File: src/rtl/serial_word_feeder.sv
// rtl/serial_word_feeder.sv - serializes a parallel word LSB-first into a downstream shift register, with optional preset pulse

module serial_word_feeder #(
  parameter int   WIDTH      = 4,
  parameter logic IDLE_LEVEL = 1'b0,
  localparam int  CW         = (WIDTH < 1) ? 1 : $clog2(WIDTH + 1)
) (
  input  logic             clockpulse,
  input  logic             clear,
  input  logic [WIDTH-1:0] dataIn,
  input  logic             loadPreset,
  input  logic [3:0]       presetIn,
  input  logic             dataValid,
  output logic             dataReady,
  output logic             serialOut,
  output logic             enablePreset,
  output logic [3:0]       presetOut,
  output logic             busy,
  output logic [CW-1:0]    bitCount,
  output logic             wordDone
);

  typedef enum logic [1:0] {
    IDLE   = 2'd0,
    PRESET = 2'd1,
    SHIFT  = 2'd2,
    DONE   = 2'd3
  } state_t;

  localparam logic [CW-1:0] LAST_BIT = CW'(WIDTH - 1);
  localparam logic [CW-1:0] ALL_BITS = CW'(WIDTH);

  state_t           state;
  // Bits still to be presented; bit 0 is always the next one to go out.
  logic [WIDTH-1:0] shift_q;

  // Handshake and busy are pure decodes of the state register, so they carry no input-to-output path.
  assign dataReady = (state == IDLE);
  assign busy      = (state == PRESET) || (state == SHIFT);

  // Single sequencer: accepts a word, optionally pulses preset, then walks the bits out one per clock.
  always_ff @(posedge clockpulse) begin
    if (clear) begin
      state        <= IDLE;
      shift_q      <= '0;
      serialOut    <= IDLE_LEVEL;
      enablePreset <= 1'b0;
      presetOut    <= 4'd0;
      bitCount     <= '0;
      wordDone     <= 1'b0;
    end else begin
      wordDone <= 1'b0;
      case (state)
        IDLE: begin
          bitCount <= '0;
          if (dataValid) begin
            if (loadPreset) begin
              // Hold the whole word; the preset cycle comes first.
              state        <= PRESET;
              shift_q      <= dataIn;
              enablePreset <= 1'b1;
              presetOut    <= presetIn;
              serialOut    <= IDLE_LEVEL;
            end else begin
              // Bit 0 goes out in the very next cycle.
              state     <= SHIFT;
              serialOut <= dataIn[0];
              shift_q   <= dataIn >> 1;
            end
          end
        end

        PRESET: begin
          // Preset pins drop back to zero as soon as the pulse cycle ends.
          state        <= SHIFT;
          enablePreset <= 1'b0;
          presetOut    <= 4'd0;
          serialOut    <= shift_q[0];
          shift_q      <= shift_q >> 1;
          bitCount     <= '0;
        end

        SHIFT: begin
          if (bitCount == LAST_BIT) begin
            state     <= DONE;
            wordDone  <= 1'b1;
            bitCount  <= ALL_BITS;
            serialOut <= IDLE_LEVEL;
          end else begin
            bitCount  <= bitCount + CW'(1);
            serialOut <= shift_q[0];
            shift_q   <= shift_q >> 1;
          end
        end

        DONE: begin
          state    <= IDLE;
          bitCount <= '0;
        end

        default: begin
          state     <= IDLE;
          serialOut <= IDLE_LEVEL;
        end
      endcase
    end
  end

endmodule

File: config.mk
export PLATFORM = asap7
export DESIGN_NAME = serial_word_feeder
export DESIGN_NICKNAME = d
export VERILOG_FILES = /design/src/rtl/serial_word_feeder.sv
export SDC_FILE = /design/constraint.sdc
export NUM_CORES = 1
export LEC_CHECK = 0
export BUFFER_PORTS_ARGS = -buffer_cell BUFx3_ASAP7_75t_R
export CAP_MARGIN = 20
export CELL_PAD_IN_SITES_DETAIL_PLACEMENT = 0
export CELL_PAD_IN_SITES_GLOBAL_PLACEMENT = 2
export CORE_UTILIZATION = 30
export CORNER = WC
export DETAILED_ROUTE_END_ITERATION = 7
export PLACE_DENSITY_LB_ADDON = 0.1
export SETUP_SLACK_MARGIN = 20.0
export SLEW_MARGIN = 20
export SYNTH_ARGS = -nofsm -noshare
export SYNTH_HDL_FRONTEND = slang
export SYNTH_SLANG_ARGS = --single-unit
File: constraint.sdc
# times in ps, capacitances in fF
create_clock -name clockpulse -period 290 [get_ports clockpulse]
set_input_delay 43.5 -clock clockpulse [delete_from_list [all_inputs] [get_ports clockpulse]]
set_output_delay 43.5 -clock clockpulse [all_outputs]
set_load 10 [all_outputs]
[Yosys cells after proc, flatten, opt, wreduce, memory -nomap -nowiden]
Cells that the tools add are included.
Cells by class
  magnitude comparators: 0
  shift-type cells: 0
  div/mod/pow operators: 0
  $mul: 0
  multiplexer cells: 21
  bitwise logic cells: 1
  add/sub/neg operators: 1
  reduce and logical (&&, ||, !) cells: 10
  eq/ne operators: 8
Operators by type and width (number)
  $mux W4: 5
  $pmux W4 S3: 1
  $pmux W2 S4: 1
  $pmux W4 S2: 1
  $mux W1: 6
  $mux W2: 3
  $ne A2 B2 Y1 const B: 3
  $pmux W3 S2: 1
  $reduce_and A3 Y1: 2
  $eq A2 B2 Y1 const B: 2
  $reduce_and A2 Y1: 2
  $add A3 B1 Y3 const B: 1
  $eq A3 B2 Y1 const B: 1
  $mux W3: 1
  $pmux W1 S3: 1
  $reduce_bool A3 Y1: 1
  $reduce_or A3 Y1: 1
  $eq A2 B1 Y1 const B: 1
  $logic_not A2 Y1: 1
  $ne A2 B1 Y1 const B: 1
  $pmux W1 S2: 1
  $reduce_bool A2 Y1: 1
  $reduce_or A2 Y1: 1
  $logic_or A1 B1 Y1: 1
  $not A1 Y1: 1
Storage, ports and cells
  bits in writable memories: 0
  input port bits: 12
  bits in read-only memories: 0
  word-level logic and storage cells: 48
  latch bits: 0
  memories: 0
  flip-flop bits (word level): 16

[Depth between registers and ports, before layout]
Gate-level depths: netlist of run 1.
  depth after elaboration: 3
  mapped depth: 5
  mapped depth without buffers: 4

[Worst setup path after synthesis of run 1]
OpenSTA, ideal clock, no wires.
  kind: register -> register
  start point: register state[0]
  end point: register shift_q[0]
  data required time: 280.2 ps
  arrival time: 316.9 ps
  clock period less this slack: 326.7 ps
  buffers on the path: 1
  slack: -36.7 ps
  stages on the path, launching flop included: 6
  setup time: 9.8 ps
  cells stage by stage: DFFHQNx1 > BUFx6f > XNOR2x1 > INVx1 > AO221x1 > AOI21x1
Between the ends
  longest elaborated chain between the ends: 3
  elaborated cells on any way between the ends: 8
  those cells by class: eq/ne (4); mux (1); reduce/logical (3)
Ends and longest elaborated chain
  start, declared: RTL line 33  | state_t state;
  start signal, assigned: RTL line 44  | state <= IDLE;
  start signal, assigned: RTL line 59  | state <= PRESET;
  start signal, assigned: RTL line 66  | state <= SHIFT;
  $eq A2 B2 Y1, or another cell as far along: RTL line 53  | case (state)
  $ne A2 B2 Y1 (no line) / $reduce_bool A3 Y1 (equally long branches)
  $reduce_and A3 Y1 (no line)
  end signal, assigned: RTL line 60  | shift_q <= dataIn;
  end signal, assigned: RTL line 68  | shift_q <= dataIn >> 1;
  end signal, assigned: RTL line 79  | shift_q <= shift_q >> 1;
  end, declared: RTL line 35  | logic [WIDTH-1:0] shift_q;
Parallel ways exist; a longest one is shown, timed or not.
A chain may end at the register's enable or synchronous reset.

[Worst setup path after layout of run 1]
  start point: register state[1]
  end point: output dataReady
Between the ends
  longest elaborated chain between the ends: 1
Ends and longest elaborated chain
  $logic_not A2 Y1: RTL line 38  | assign dataReady = (state == IDLE);
  end, declared: RTL line 14  | output logic dataReady,
Every way passes these cells.

==> flow_summary.yaml, run 1 <==
global_routing:
  first_global_vias: 959
  grt_max_degree: 12
  track_usage_pct: 4.587
  grt_pass1_wl_um: 402
  overflow: 0
floorplanning:
  die_area_um2: 72.86
  die_w_um: 8.536
  core-area_um2: 40.24
  start_util_pct: 31.85
  row_count: 23
  ioPinCount: 24
  die_h_um: 8.536
final_layout:
  fill_cells: 227
  mostFrequentLayoutCells: "27 x BUFx3, 16 x DFFHQNx1, 16 x BUFx2"
  final_core_util_pct: 46.99
  finalNetCount: 162
  layout-drive-gt1-share_pct: 58.39
  final_common_cell: "BUFx3"
  finalInstanceArea_um2: 18.91
  multi_input_area_um2: 6.605
  syn_to_final_growth_pct: 47.55
  seq_area_um2: 4.666
  antenna_cells: 0
clock_tree:
  htreeDepth: 1
  cts_tree: "built"
  cts_root_buf: "BUFx2"
  clock_latency_ps: 65
  clk_path_buf_depth: 2
  clock_sinks: 16
  cts_buffers: 3
  clkTransAtPathRegs_ps: 45
timing:
  skew_ps: 5.145
  fin_crit_ps: 343.1
  finalHoldViolCount: 0
  drv_slew: 0
  setup_viol: 12
  period_share_pct: 118.3
  rsz0062_at_grt: "yes"
  tightest_slew_ps: 65.13
  fin_ws_ps: -53.11
  hold-worst-slack_ps: 13.90
  relSlewSlack_pct: 79.65
  timing.fmax_mhz: 2915
critical_path:
  cp_common_cell: "BUFx6f"
  worstPathRequired_ps: 247
  cpLargestDelayFamily: "buffers and inverters"
  cp.arrival_ps: 300
  start_kind: "flop"
  critPathMaxFanout: 3
  path_buf_inv: 4
  path_cells: "BUFx3 -> NAND2x2 -> BUFx6f -> INVx3 -> BUFx6f"
  critPathMaxStageDelay_ps: 103
  slowest_stage: "DFFHQNx1"
  path_class: "flop to output port"
  endpoint_kind: "output port"
detailed_routing:
  drtIter0Drc: 17
  vias_per_cell: 5.036
  drcViolationCount: 0
  vias: 982
  antenna_left: 0
  post_drt_wl_per_cell_um: 1.246
  wirelength_um: 243
  dr.pass1.iters: 2
power_and_ir_drop:
  ir_drop_mv: 2.132
  p_leak_nw: 272.6
  p_per_area_nw_per_um2: 7020
logic_synthesis:
  synthCells: 101
  netlist_area_um2: 12.82
  yosysWarnings: 1
  yosys-top-cells-area: "DFFHQNx1 36%, INVx1 7.2%, AND2x2 5.5%"
  avgSynthCellArea_um2: 0.1269
  ys_seq_area_share_pct: 36.41
  yosys.area.top_type_share_pct: 36.41
  synth.distinct_cells: 27
  yosys_register_bits: 16
  syn_nets: 113
  yosys.area.top_type: "DFFHQNx1"
placed_design:
  portBuffers: 23
  post_dp_cell_area_um2: 16.40
  dpl.hpwl_um: 191.3
  finalWeightedCongestion: 0.4742
worst_hold_path:
  hold_class: "input pin to flop"
run_status:
  violations: "setup timing"
  outcome: "finished with violations"
run:
  cap_viol_max_count: 0
[routing by layer]
layer | vias to the layer above | GRT usage, % | routed length [um]
M1 | 426 | - | -
M4 | 17 | 2.187 | 18
M3 | 44 | 8.192 | 104
M6 | 0 | 0 | 0
M5 | 0 | 1.860 | 14
M7 | - | 0 | 0
M2 | 495 | 10.37 | 105
[area by class of cell]
cell class | count | area share [%]
inverter | 21 | 5.551
timing repair buffer | 51 | 25.98
tap | 46 | 7.093
multi-input combinational | 57 | 34.93
clock buffer | 4 | 1.773
sequential | 16 | 24.67
[registers in the layout (all words and copies together) (netlist names)]
name,count
wordDone,1
shift_q,4
bitCount,3
serialOut,1
state,2
presetOut,4
enablePreset,1
[what timing repair did]
action                                  in CTS  in global routing
hold endpoints to repair                     4                  0
endpoints found under the setup margin      22                 24
setup buffers                               13                  5
gates resized for setup                     31                 13
hold buffers                                 1                  0
pin swaps                                    5                 13
[path summary, 6_finish.rpt]
path | from | to | cells after the start | slack [ps]
max | state[1]$_SDFFE_PP0P_ | dataReady | 5 | -53
min | clear | shift_q[1]$_SDFFE_PP0P_ | 3 | 14
max reg2reg | state[1]$_SDFFE_PP0P_ | shift_q[2]$_SDFFE_PP0P_ | 6 | -45
min reg2reg | shift_q[1]$_SDFFE_PP0P_ | shift_q[1]$_SDFFE_PP0P_ | 2 | 99
[logic make-up after synthesis]
family / Yosys count / synth area share, %
XOR/XNOR: 3 / 3.868
buffers and inverters: 28 / 14.45
AO/OA/AOI/OAI: 28 / 27.08
AND/OR/NAND/NOR: 26 / 18.20
flip-flops: 16 / 36.41
[worst reg2reg max path: stages, from the launching register on]
cell and delay (ps):
DFFHQNx1 103, BUFx3 44, BUFx3 29, BUFx6f 29
AO211x2 43, AO221x1 50, AOI21x1 19
[cells in the mapped netlist]
cell	instances
AND2x2	8
AO221x1	3
AND3x1	6
OR3x1	3
BUFx6f	2
BUFx4	1
AO22x1	4
AOI21x1	3
OA211x2	4
AOI211x1	1
AO211x2	1
XNOR2x2	1
INVx1	21
OR2x4	1
BUFx8	2
AOI221x1	1
DFFHQNx1	16
XNOR2x1	1
NOR2x1	2
BUFx2	1
OA21x2	4
OAI21x1	2
BUFx5	1
XOR2x2	1
AO21x1	5
AND5x1	1
NAND2x1	5
[through the flow]
| step | cells | TNS, ps | setup slack (ps) | power [W] |
|---|---|---|---|---|
| 2_1_floorplan | 101 | -34.39 | -11.47 | 0.00008825 |
| 3_3_place_gp | 176 | -98.61 | -11.90 | 0.00009775 |
| 3_5_place_dp | 176 | -110.3 | -14.51 | 0.00009757 |
| 4_1_cts | 192 | -292.3 | -55.80 | 0.0001316 |
| 5_1_grt | 195 | -452.8 | -64.69 | 0.0001371 |
| 6_report | 195 | -324.7 | -53.11 | 0.0001327 |
[power breakdown]
group | internal [W] | switching (W)
clock network | 0.0000132 | 0.0000164
registers | 0.0000555 | 0.00000167
logic | 0.0000229 | 0.0000228
total | 0.0000916 | 0.0000409
No activity file was read; power rests on OpenSTA's default activity.
==> run 2, diff against run 1 <==
Settings changed: CORE_MARGIN set to 2.
==> run 2 against run 1 <==
Net effect:
- the flow still finishes with violations (setup timing)
- core utilization increased by 0.72 points
- cell count shrank 0.51%
- fmax down 0.91%
- combinational power is 5.0% higher
- power fell by 2.5%
- sequential power barely moved
- clock power decreased by 19%
- cell area increased by 1.5%
- highest routed layer unchanged
==> flow_summary.yaml, run 2 (synthesis gave the netlist of run 1 again) <==
final_layout:
  multi_input_area_um2: 6.780
  mostFrequentLayoutCells: "24 x BUFx3, 18 x BUFx2, 16 x DFFHQNx1"
  finalNetCount: 162
  final_common_cell: "BUFx3"
  layout-drive-gt1-share_pct: 58.11
  antenna_cells: 0
  seq_area_um2: 4.666
  fill_cells: 200
  syn_to_final_growth_pct: 49.83
  top_regs: "presetOut: 4 flops, shift_q: 4 flops, bitCount: 3 flops"
critical_path:
  reg2reg_slack_ps: -46
  worstPathRequired_ps: 247
  r2r_cells: 5
  reg2reg_from: "state[1]$_SDFFE_PP0P_"
  start_kind: "flop"
  endpoint_kind: "output port"
  critPathLaunch: "state[1]$_SDFFE_PP0P_"
  cp.arrival_ps: 303
  crit_path_end: "busy"
  critPathMaxFanout: 3
  worstReg2RegEnd: "shift_q[1]$_SDFFE_PP0P_"
  path_class: "flop to output port"
detailed_routing:
  vias_per_cell: 5.098
  m4_length_um: 18
  dr.pass1.iters: 2
  wl_m3_um: 124
  vias: 989
  post_drt_wl_per_cell_um: 1.443
  antenna_left: 0
  routedLengthm2_um: 118
  drtIter0Drc: 20
  wirelength_um: 280
  drcViolationCount: 0
floorplanning:
  die_w_um: 10.54
  die_h_um: 10.54
  ioPinCount: 24
  die_area_um2: 111.0
  core-area_um2: 40.24
  start_util_pct: 31.85
  row_count: 23
power_and_ir_drop:
  power_frac_comb_pct: 37.3
  p_per_area_nw_per_um2: 6739
  p_leak_nw: 278.2
  switching_share_pct: 31.48
  p_sw_w: 0.00004073
  p_clk_share_pct: 18.4
  ir_drop_mv: 2.089
  power_frac_seq_pct: 44.3
  power_w: 0.0001294
  p_int_w: 0.00008839
clock_tree:
  cts_tree: "built"
  cts_root_buf: "BUFx2"
  clkTransAtPathRegs_ps: 43
  clk_path_buf_depth: 2
  cts_buffers: 3
  htreeDepth: 1
  clock_sinks: 16
  clock_latency_ps: 64
placed_design:
  finalWeightedCongestion: 0.4940
  portBuffers: 23
  dpl.hpwl_um: 222
run_status:
  outcome: "finished with violations"
  violations: "setup timing"
timing:
  timing.fmax_mhz: 2888
  period_share_pct: 119.4
  tightest_slew_ps: 66.54
  fin_ws_ps: -56.24
  tns_ps: -363.3
  setup_viol: 13
  relSlewSlack_pct: 79.21
  skew_ps: 5.449
  drv_slew: 0
  fin_crit_ps: 346.2
  finalHoldViolCount: 0
  rsz0062_at_grt: "yes"
global_routing:
  overflow: 0
  grt_pass1_wl_um: 448
  grt_max_degree: 12
  first_global_vias: 960
  track_usage_pct: 3.174
run:
  cap_viol_max_count: 0
worst_hold_path:
  hold_class: "input pin to flop"
-- run 2: changes by cell type in the layout (fill, tap and decap cells not counted) --
cell / previous run / this run
BUFx4f: 1 / 2
AND2x4: 0 / 3
BUFx2: 16 / 18
INVx5: 0 / 1
BUFx3: 27 / 24
AND2x2: 8 / 5
INVx3: 2 / 1
BUFx12f: 0 / 2
BUFx6f: 11 / 8
-- run 2: timing repair --
action	CTS	global route
hold endpoints to repair	4	0
setup buffers	12	2
pin swaps	4	9
gates resized for setup	27	19
endpoints found under the setup margin	22	24
hold buffers	1	0
-- run 2: stage by stage --
step                hold WS, ps  std cells  worst slack [ps]  cell area [um^2]  util [%]
detailed placement        69.40        176            -18.46             16.45     40.87
floorplan                 74.09        101            -11.47             12.92         -
CTS                       14.89        192            -61.33             18.34     45.58
finish                    17.02        194            -56.24             19.20     47.72
global placement          69.45        176            -15.35             16.45     40.87
global route              13.99        194            -71.89             19.20     47.72
-- run 2: power groups by stage --
stage | Clock (W) | Combinational, W | Sequential [W]
floorplan | 0 | 0.0000290 | 0.0000592
global placement | 0 | 0.0000386 | 0.0000597
detailed placement | 0 | 0.0000384 | 0.0000596
CTS | 0.0000249 | 0.0000441 | 0.0000573
global route | 0.0000261 | 0.0000502 | 0.0000574
finish | 0.0000239 | 0.0000483 | 0.0000573
-- run 2: how the worst min path moves through the flow --
stage	start	to	depth (start not counted)	slack, ps
2_1_floorplan	clear	shift_q[0]$_SDFFE_PP0P_	2	74
3_3_place_gp	clear	shift_q[2]$_SDFFE_PP0P_	2	69
3_5_place_dp	clear	shift_q[2]$_SDFFE_PP0P_	2	69
4_1_cts	clear	shift_q[0]$_SDFFE_PP0P_	3	15
5_1_grt	clear	shift_q[2]$_SDFFE_PP0P_	3	14
6_report	clear	shift_q[2]$_SDFFE_PP0P_	3	17
-- run 2: final cells by class --
class / instances / share of cell area [%]
Clock buffer: 3 / 1.139
Timing Repair Buffer: 51 / 26.65
Tap cell: 46 / 6.986
Sequential cell: 16 / 24.30
Inverter: 21 / 5.619
Multi-Input combinational cell: 57 / 35.31
-- run 2: layer usage --
metal	global-route usage, %	vias to the layer above	part of all wire, %
M1	-	425	-
M5	1.416	0	6.4
M3	5.692	32	44
M2	6.713	514	42
M6	0	0	0
M4	1.775	18	6.4
M7	0	-	0
-- run 2: worst max-delay path, cell delays in order, from the launching register on --
cell	delay (ps)
DFFHQNx1	106
XNOR2x1	50
BUFx3	37
INVx3	11
BUFx6f	32
==> run 3, diff against run 2 <==
Settings changed: CORE_UTILIZATION 30 to 33.
Clock period 290 ps to 320 ps, I/O delays scaled along.
==> run 3 against run 2 <==
Net effect:
- the run still ends with setup timing unresolved
- setup slack gained 44 ps
- wire length down 8.6%
- first-iteration DRC count is 50% lower
- non-clock buffer count fell by 10
- sequential power fell by 9.4%
- critical path depth increased by 1
- combinational power decreased by 23%
- core utilization fell by 0.15 points
- cell count decreased by 5.7%
- highest routed layer unchanged
- cell area down 9.4%
==> flow_summary.yaml, run 3 (synthesis gave the netlist of run 1 again) <==
floorplanning:
  ioPinCount: 24
  row_count: 22
  die_h_um: 10.23
  die_area_um2: 104.7
  die_w_um: 10.23
  core-area_um2: 36.57
  start_util_pct: 35.05
timing:
  drv_slew: 0
  tightest_slew_ps: 65.09
  fin_ws_ps: -12.70
  period_share_pct: 104.0
  timing.fmax_mhz: 3006
  finalHoldViolCount: 0
  rsz0062_at_grt: "yes"
  setup_viol: 8
  skew_ps: 4.731
  fin_crit_ps: 332.7
  relSlewSlack_pct: 79.66
worst_hold_path:
  hold_depth: 3
  holdCritStartpoint: "clear"
  hold_class: "input pin to flop"
  min_to: "shift_q[1]$_SDFFE_PP0P_"
clock_tree:
  clk_path_buf_depth: 2
  cts_tree: "built"
  htreeDepth: 1
  cts_buffers: 3
  clock_latency_ps: 65
  clock_sinks: 16
  clkTransAtPathRegs_ps: 46
  cts_root_buf: "BUFx2"
final_layout:
  final_core_util_pct: 47.57
  mostFrequentLayoutCells: "26 x BUFx3, 16 x INVx1, 16 x DFFHQNx1"
  final_common_cell: "BUFx3"
  top_regs: "presetOut: 4 flops, shift_q: 4 flops, bitCount: 3 flops"
  syn_to_final_growth_pct: 35.72
  layout-drive-gt1-share_pct: 52.52
  finalNetCount: 152
  finalNonFillerCells: 183
  antenna_cells: 0
critical_path:
  slowest_stage: "DFFHQNx1"
  worstReg2RegEnd: "shift_q[1]$_SDFFE_PP0P_"
  cp.arrival_ps: 378
  worstPathRequired_ps: 365
  critPathMaxStageDelay_ps: 107
  path_cells: "XNOR2x1 -> BUFx3 -> OA211x2 -> AO221x1 -> AOI21x1"
  cpLargestDelayFamily: "compound AO/OA/AOI/OAI gates"
  critPathMaxFanout: 3
  r2r_cells: 5
  path_buf_inv: 1
  endpoint_kind: "flop"
  reg2reg_from: "state[0]$_SDFFE_PP0P_"
  start_kind: "flop"
  path_class: "flop to flop"
  reg2reg_slack_ps: -13
global_routing:
  first_global_vias: 957
  overflow: 0
  grt_pass1_wl_um: 442
  grt_max_degree: 12
  track_usage_pct: 3.390
placed_design:
  dpl.hpwl_um: 205.9
  pre_cts_slack_ps: 6.998
  portBuffers: 23
  finalWeightedCongestion: 0.4873
  dp.cells: 170
detailed_routing:
  antenna_left: 0
  drtIter0Drc: 10
  post_drt_wl_per_cell_um: 1.399
  drcViolationCount: 0
  vias_per_cell: 5.131
  vias: 939
  dr.pass1.iters: 4
  wirelength_um: 256
run_status:
  violations: "setup timing"
  outcome: "finished with violations"
power_and_ir_drop:
  p_leak_nw: 232.2
  ir_drop_mv: 1.572
  p_per_area_nw_per_um2: 6666
run:
  cap_viol_max_count: 0
-- run 3: changes by cell type in the layout (fill, tap and decap cells not counted), sizes merged --
cell,before,now
BUF,54,45
-- run 3: area by class of cell --
class	instances	area, um^2
flip-flops and latches	16	4.666
well taps	44	1.283
repair buffers	41	3.732
multi-input cells	57	6.386
inverters	21	0.9914
clock buffers	4	0.3353
fillers	212	19.17
-- run 3: repair_timing --
action                                 in CTS  in global routing
setup buffers                               8                  0
pin swaps                                   3                  1
gates resized for setup                    15                  4
hold buffers                                1                  0
setup endpoints to repair                  14                 20
endpoints found under the hold margin       4                  0
-- run 3: worst max-delay path by stage --
stage	startpoint	end	slack (ps)	depth (start not counted)
2_1_floorplan	state[0]$_SDFFE_PP0P_	shift_q[0]$_SDFFE_PP0P_	19	5
3_3_place_gp	state[0]$_SDFFE_PP0P_	shift_q[0]$_SDFFE_PP0P_	9	4
3_5_place_dp	state[0]$_SDFFE_PP0P_	shift_q[1]$_SDFFE_PP0P_	7	4
4_1_cts	state[1]$_SDFFE_PP0P_	dataReady	-14	4
5_1_grt	state[1]$_SDFFE_PP0P_	dataReady	-24	4
6_report	state[0]$_SDFFE_PP0P_	shift_q[1]$_SDFFE_PP0P_	-13	5
-- run 3: per-layer routing --
| metal | track usage [%] | vias up | share of wire (%) | wire length (um) |
|---|---|---|---|---|
| M3 | 5.286 | 45 | 39 | 101 |
| M5 | 1.391 | 0 | 5.5 | 14 |
| M4 | 2.504 | 13 | 12 | 31 |
| M7 | 0 | - | 0 | 0 |
| M2 | 7.652 | 475 | 42 | 108 |
| M1 | - | 406 | - | - |
| M6 | 0 | 0 | 0 | 0 |
-- run 3: report_power, final --
group          switching [W]   total, W  internal (W)  leakage (nW)
logic              0.0000193  0.0000370     0.0000175           185
registers         0.00000158  0.0000519     0.0000503          42.4
clock network      0.0000151  0.0000271     0.0000119          4.71
-- run 3: worst min-delay path, cell delays in order --
cell and delay (ps):
BUFx2 19, BUFx3 29, AOI21x1 14
-- run 3: stage by stage --
stage,hold slack [ps],total power (W),cell area (um^2),TNS (ps)
2_1_floorplan,78.59,0.00007975,12.83,0
3_3_place_gp,73.86,0.00008703,15.94,0
3_5_place_dp,74.01,0.00008710,15.94,0
4_1_cts,15.85,0.0001170,17.34,-86.76
5_1_grt,13.10,0.0001208,17.39,-193.8
6_report,18.04,0.0001160,17.39,-62.04
